`src/rtl/mgt_01_pkg.sv`:
```
// mgt_01_pkg: shared data and opcode types for the MicroGT-01 multiplier.
package mgt_01_pkg;
  typedef union packed {
    logic signed [31:0] s;
    logic [31:0] u;
  } data_u;
  typedef enum logic [1:0] {
    MUL_U    = 2'b00,
    MULH_U   = 2'b01,
    MULHSU_U = 2'b10,
    MULHU_U  = 2'b11
  } mul_ops_e;
endpackage

```
`src/rtl/mgt_01_mul_core.sv`:
```
// mgt_01_mul_core: signed 33x33 multiplier; registers four 17x17 partial products, sums them combinationally.
module mgt_01_mul_core (
  input  logic clk_i,
  input  logic rst_n_i,
  input  logic clk_en_i,
  input  logic signed [32:0] a,
  input  logic signed [32:0] b,
  output logic [63:0] prod
);
  logic signed [16:0] a_hi, a_lo, b_hi, b_lo;
  logic signed [33:0] pp_hh, pp_hl, pp_lh, pp_ll;
  // low halves are unsigned magnitudes; a leading zero keeps them non-negative in signed math
  assign a_hi = a[32:16];
  assign b_hi = b[32:16];
  assign a_lo = {1'b0, a[15:0]};
  assign b_lo = {1'b0, b[15:0]};
  always_ff @(posedge clk_i or negedge rst_n_i)
    if (!rst_n_i) begin
      pp_hh <= '0;
      pp_hl <= '0;
      pp_lh <= '0;
      pp_ll <= '0;
    end else if (clk_en_i) begin
      pp_hh <= 34'(a_hi) * 34'(b_hi);
      pp_hl <= 34'(a_hi) * 34'(b_lo);
      pp_lh <= 34'(a_lo) * 34'(b_hi);
      pp_ll <= 34'(a_lo) * 34'(b_lo);
    end
  // only bits [63:0] are ever selected, so the sum wraps at 64 bits
  assign prod = (64'(pp_hh) << 32) + ((64'(pp_hl) + 64'(pp_lh)) << 16) + 64'(pp_ll);
endmodule

```
`src/rtl/mgt_01_mul_ip.sv`:
```
// mgt_01_mul_ip: three-stage RV32M multiply unit (MUL/MULH/MULHSU/MULHU) with pipeline-wide clock enable.
module mgt_01_mul_ip
  import mgt_01_pkg::*;
(
  input  logic clk_i,
  input  logic rst_n_i,
  input  logic clk_en_i,
  input  data_u op_A_i,
  input  data_u op_B_i,
  input  mul_ops_e ops_i,
  output data_u result_o
);
  logic signed [32:0] a1, b1;
  mul_ops_e op1, op2;
  logic [63:0] prod;
  logic sa, sb;
  assign sa = (ops_i == MULH_U || ops_i == MULHSU_U) & op_A_i.u[31];
  assign sb = (ops_i == MULH_U) & op_B_i.u[31];
  always_ff @(posedge clk_i or negedge rst_n_i)
    if (!rst_n_i) begin
      a1 <= '0;
      b1 <= '0;
      op1 <= MUL_U;
      op2 <= MUL_U;
      result_o <= '0;
    end else if (clk_en_i) begin
      a1 <= {sa, op_A_i.u};
      b1 <= {sb, op_B_i.u};
      op1 <= ops_i;
      op2 <= op1;
      result_o.u <= (op2 == MUL_U) ? prod[31:0] : prod[63:32];
    end
  mgt_01_mul_core u_core (
    .clk_i(clk_i),
    .rst_n_i(rst_n_i),
    .clk_en_i(clk_en_i),
    .a(a1),
    .b(b1),
    .prod(prod)
  );
endmodule

```
`config.mk`:
```
export PLATFORM = asap7
export DESIGN_NAME = mgt_01_mul_ip
export DESIGN_NICKNAME = d
export VERILOG_FILES = /design/src/rtl/mgt_01_pkg.sv /design/src/rtl/mgt_01_mul_core.sv /design/src/rtl/mgt_01_mul_ip.sv
export SDC_FILE = /design/constraint.sdc
export NUM_CORES = 2
export LEC_CHECK = 0
export BUFFER_PORTS_ARGS = -buffer_cell BUFx3_ASAP7_75t_R
export CORE_MARGIN = 2
export CORE_UTILIZATION = 65
export CORNER = WC
export CTS_CLUSTER_DIAMETER = 40
export CTS_CLUSTER_SIZE = 12
export DETAILED_ROUTE_END_ITERATION = 8
export PLACE_DENSITY = 0.91
export SLEW_MARGIN = 5
export SYNTH_ARGS = -nofsm -noshare
export SYNTH_HDL_FRONTEND = slang
export SYNTH_SLANG_ARGS = --single-unit
```
`constraint.sdc`:
```
# times in ps, capacitances in fF
create_clock -name clk_i -period 1920 [get_ports clk_i]
set_input_delay 96 -clock clk_i [delete_from_list [all_inputs] [get_ports clk_i]]
set_output_delay 96 -clock clk_i [all_outputs]
set_load 1 [all_outputs]
```
### After elaboration in Yosys (flattened, before gate mapping)

Cells that the tools add are included.

* add/subtract/negate cells: 3
* $mul: 4
* equality and inequality tests: 2
* muxes and demuxes: 1
* bitwise gates (word level): 2
* reductions and logical operators: 2

Operator list (number)
* multiplier 17 x 17 -> 34 bit: 2
* adder 64 x 33 -> 64 bit: 1
* adder 64 x 51 -> 64 bit: 1
* adder 34 x 34 -> 35 bit: 1
* multiplier 16 x 16 -> 32 bit: 1
* multiplier 17 x 17 -> 32 bit: 1
* 2-to-1 mux 32 bit: 1
* AND 1 bit: 2
* equality test 2 x 1 -> 1 bit (second input constant): 1
* equality test 2 bit (second input constant): 1
* logical NOT 2 bit: 1
* logical OR 1 bit: 1

* bits in registers: 234
* bits of input ports: 69
* output and inout bits: 32
* word-level logic and storage cells: 23

### Depth between registers and ports, before layout

* word-level depth: 4
* depth in mapped cells: 36
* mapped depth without buffers: 31

### By module

A second synthesis with hierarchy kept.

* cells, all modules: 7119
* area total of the unflattened synthesis: 802.979 um^2

Modules (own cells, without submodules)
* mgt_01_mul_core: times used 1, cells each 6615, area an instance 731.756 um^2, sequential area each 50.039 um^2
* mgt_01_mul_ip: times used 1, cells each 504, area an instance 71.223 um^2, sequential area each 38.666 um^2

### Least setup slack after synthesis

No wires, ideal clock.

* kind: register to register
* from: register b1[1]
* to: register u_core.pp_ll[31]
* library setup time: 11.2 ps
* arrival: 1689.3 ps
* required time: 1908.8 ps
* slack: 219.6 ps
* cell stages (with the launch flop): 35
* buffers on the path: 6
* clock period less this slack: 1700.4 ps
* path through: DFFASRHQNx1 > BUFx2 > BUFx2 > BUFx2 > BUFx2 > NOR2x1 > FAx1 > XOR2x2 > AND3x1 > BUFx2 > FAx1 > XOR2x2 > FAx1 > MAJx2 > INVx1 > FAx1 > INVx1 > FAx1 > MAJx2 > MAJx2 > OR2x2 > AO221x1 > AO221x1 > AO221x1 > AOI221x1 > OA211x2 > OA211x2 > NOR2x1 > AOI221x1 > OAI21x1 > AOI21x1 > OR2x2 > AO221x1 > OA211x2 > BUFx2

* cells in the longest elaborated chain, start to end: 1

RTL lines
* start, declared: RTL line mgt_01_mul_ip.sv:13 `logic signed [32:0] a1, b1;`
* start signal, assigned: RTL line mgt_01_mul_ip.sv:28 `b1 <= {sb, op_B_i.u};`
* multiplier 16 x 16 -> 32 bit: RTL line mgt_01_mul_core.sv:27 `pp_ll <= 34'(a_lo) * 34'(b_lo);`
* end signal, assigned: RTL line mgt_01_mul_core.sv:27
* end, declared: RTL line mgt_01_mul_core.sv:11 `logic signed [33:0] pp_hh, pp_hl, pp_lh, pp_ll;`

Every way passes these cells.
A chain may end at the register's enable or synchronous reset.

### Worst setup path in the final report

* from: register b1[2]
* to: register u_core.pp_ll[29]

Same word-level chain as after synthesis.

==> results by group <==
Route
  • Vias after detailed routing: roughly 55000
  • Total wire length: between 15 and 20 mm
  • Number of optimization iterations in the first detailed-route pass: 5
  • DRC violation total after the first TritonRoute iteration: roughly 1500
  • Antenna viol nets, final: 0
  • DR vias/cell: ~7.4
  • DRC: 0
  • Routed len/inst: roughly 2.3 um

Global routing
  • Final global-route overflow total: 0
  • GRT Resource Usage Total: between 10% and 20%
  • Number of global-route vias before repair: 54081
  • Global-route wire length before repair: about 28 mm
  • Largest net degree at the start of global routing: slightly below 80

Synthesis
  • Proportion of synthesized flip-flops having asynchronous set or reset: 100.0%
  • Cell variety after synth: between 40 and 50
  • Total number of yosys warnings: 1
  • Synthesized area: around 790 um2
  • Post-Synthesis Cells: 6983
  • Yosys reg bits: between 200 and 250
  • Primary FF master, synth: DFFASRHQNx1_ASAP7_75t_R
  • Average footprint of a synthesized cell: 0.1133 um2
  • Share of synthesized area occupied by flip-flops and latches: roughly 11%

Clocking
  • CTS H-Tree Depth: 1
  • Max clock buf depth: 3
  • TritonCTS clock tree: built
  • Clock tree root driver cell: BUFx8_ASAP7_75t_R
  • Sinks on the clock net: 234
  • Hold-fix buffers, CTS: between 90 and 100
  • Clock transition at the registers of the reported paths: roughly 21 ps
  • Clock latency reported for the late side of the worst-skew pair: about 150 ps
  • Setup repair bufs after CTS: 0
  • Inserted Clock Buffers: 23

Worst setup path
  • Most common cell on crit path: FAx1_ASAP7_75t_R
  • Type of element capturing the critical path: flip-flop
  • Type of origin of the critical path: flip-flop
  • Arrival time of the worst setup path: 1788 ps
  • Maximum single-stage delay on the critical path: ~200 ps
  • Critical Path Slowest Stage Cell: DFFASRHQNx1_ASAP7_75t_R
  • CP Max Fanout: 16
  • Req. time, crit path: between 2000 and 2500 ps
  • Worst setup path category: flip-flop to flip-flop

Timing
  • Fin Clk Skew: 19.07 ps
  • Final critical-path required period: 1685 ps
  • Share of the clock period used by the worst path: a little under 90%
  • Worst Tran Pin Value: about 280 ps
  • Final Hold Fails: 0
  • Count of pins over their slew limit: 0
  • Maximum frequency from static timing analysis: roughly 0.6 GHz
  • Setup violation total in the final timing report: 0
  • Setup repair after global routing missed its margin: no
  • Relative slew slack: around 11%
  • Setup tns final: 0 ps

Place
  • Half-perimeter wire length after placement: about 14 mm
  • # placed instances: roughly 7300
  • Placer congestion estimate: between 0.6 and 0.7
  • Placed standard-cell area: ~800 um2
  • PortBufs: 100

Final layout
  • Ratio of cells with drive above 1 in the final layout: roughly 28%
  • Number of antenna cells inserted: 0
  • Post-synthesis to final-layout area growth: 3.091%
  • Final cell count without fillers: around 7500
  • Cell area after layout: 815.4 um2
  • NumNets Final: around 8100

Floorplan
  • Width of the chip: 38.88 um
  • Core region area: about 0.0012 mm2
  • Boundary pin count: 101
  • Count of standard-cell rows: between 100 and 150
  • Vertical extent of the die: just under 40 um
  • Starting Density: roughly two thirds
  • Area of the die: 0.001512 mm2

Hold path
  • Worst Hold Class: input pin to flip-flop

Job
  • Max-cap violations: 0

Run status
  • Result of the run: finished, final reports clean
[critical path: cells and delay by family (launching register included)]
kind,cells,cell delay (ps)
adder cells (fa/ha/maj),8,560
XOR/XNOR,3,196
AND/OR/NAND/NOR,5,225
buffers and inverters,2,52
flip-flops,1,198
AO/OA/AOI/OAI,10,408
[per-layer routing]
metal	track usage (%)	routed length, um
M2	29.33	4554
M3	30.18	9155
M4	5.536	3210
M5	2.174	461
M6	0	16
M7	0	0
[stage by stage]
step                utilization (%)  hold WS (ps)  setup WS [ps]
floorplan                         -         67.75          219.6
global placement              66.52         84.19          279.0
detailed placement            66.52         84.50          254.9
CTS                           67.72       0.04924          248.7
global route                  67.74        0.1931          178.8
finish                        67.74         6.645          235.1
[final timing paths]
check                           depth (start not counted)         start  slack [ps]               end
worst max-delay path                                   28         b1[2]         235  u_core.pp_ll[29]
worst min-delay path                                    3    op_A_i[30]           7            a1[30]
worst max register to register                         28         b1[2]         235  u_core.pp_ll[29]
worst min register to register                          1  result_o[19]          84      result_o[19]
max in group asynchronous                               6       rst_n_i        1667      result_o[26]
min in group asynchronous                               4       rst_n_i          26  u_core.pp_hl[11]
[sequential cells by signal, summed over array words and instances, names as in the netlist]
register,cells
u_core.pp_ll,32
a1,33
op1,2
u_core.pp_lh,34
b1,33
op2,2
u_core.pp_hl,34
u_core.pp_hh,32
result_o,32
[synth_stat cells (all sizes together) (4+ instances only)]
cell type     n  share of area [%]
AND2        181                2.0
AND3         72               0.80
AND4         43               0.55
AND5         11               0.16
AO21        234                2.6
AO211         8               0.24
AO22         10               0.17
AO221        28               0.52
AO31         10               0.29
AO32          9               0.13
AOI21        60               0.88
AOI211       13               0.29
BUF         396                3.7
DFFASRHQN   234                 11
FA          904                 23
INV        1642                9.1
MAJ         181                3.0
NAND2       213                2.4
NAND3         9               0.18
NOR2       1143                 13
NOR3         16               0.36
OA21        192                2.5
OA211        63               0.93
OA22         20               0.37
OA221         4               0.12
OA222         5               0.11
OA31         20               0.55
OAI21        50               0.74
OAI22        13               0.24
OR2         293                3.2
OR3         146                1.6
OR4          42               0.54
XNOR2       448                9.1
XOR2        259                5.3
[kinds of logic after synthesis]
group	after synthesis	synth area share, %
adders and majority gates	1085	26.33
buffers and inverters	2038	12.79
other	1	0.005530
and+or+nand+nor	2172	24.52
xor gates and xnor gates	707	14.35
AOI/OAI and AO/OA	746	10.79
DFF	234	11.21
[layout make-up]
type | instances | area (um2)
Tap cell | 321 | 9.360
Clock buffer | 23 | 6.940
Multi-Input combinational cell | 4710 | 601.1
Inverter | 1642 | 71.88
Tie cell | 234 | 10.24
Timing Repair Buffer | 304 | 26.67
Clock inverter | 2 | 0.5395
Fill cell | 5148 | 388.3
Sequential cell | 234 | 88.70
[layout by cell type, fill, tap and decap left out, types with 8 or more instances in the layout]
cell                     synthesis  final
AND5x1_ASAP7_75t_R              11     11
OA31x2_ASAP7_75t_R              20     20
BUFx5_ASAP7_75t_R                0     34
AO22x1_ASAP7_75t_R              10     10
OR2x2_ASAP7_75t_R              293    293
OR3x1_ASAP7_75t_R              145    145
BUFx3_ASAP7_75t_R                7    115
AND2x2_ASAP7_75t_R             181    181
AO31x2_ASAP7_75t_R              10     10
BUFx16f_ASAP7_75t_R              0     20
DFFASRHQNx1_ASAP7_75t_R        234    234
NOR3x1_ASAP7_75t_R              14     14
NOR2x1_ASAP7_75t_R            1141   1141
OA211x2_ASAP7_75t_R             63     63
AO221x1_ASAP7_75t_R             28     28
BUFx6f_ASAP7_75t_R               2     13
OA21x2_ASAP7_75t_R             192    192
OAI21x1_ASAP7_75t_R             50     50
OR4x1_ASAP7_75t_R               42     42
OAI22x1_ASAP7_75t_R             13     13
MAJx2_ASAP7_75t_R              181    181
AO32x1_ASAP7_75t_R               9      9
AO21x1_ASAP7_75t_R             234    234
AOI21x1_ASAP7_75t_R             60     60
NAND3x1_ASAP7_75t_R              9      9
AND3x1_ASAP7_75t_R              72     72
AO211x2_ASAP7_75t_R              8      8
TIEHIx1_ASAP7_75t_R              1    234
FAx1_ASAP7_75t_R               904    904
XOR2x2_ASAP7_75t_R             258    258
XNOR2x1_ASAP7_75t_R              8      8
INVx1_ASAP7_75t_R             1642   1640
BUFx2_ASAP7_75t_R              386    139
XNOR2x2_ASAP7_75t_R            440    440
AND4x1_ASAP7_75t_R              43     43
OA22x2_ASAP7_75t_R              20     20
NAND2x1_ASAP7_75t_R            212    212
AOI211x1_ASAP7_75t_R            13     13
Power is left out: the tool's default activity adds up to more than one toggle a clock period on the data nets, which glitch-free logic cannot reach.
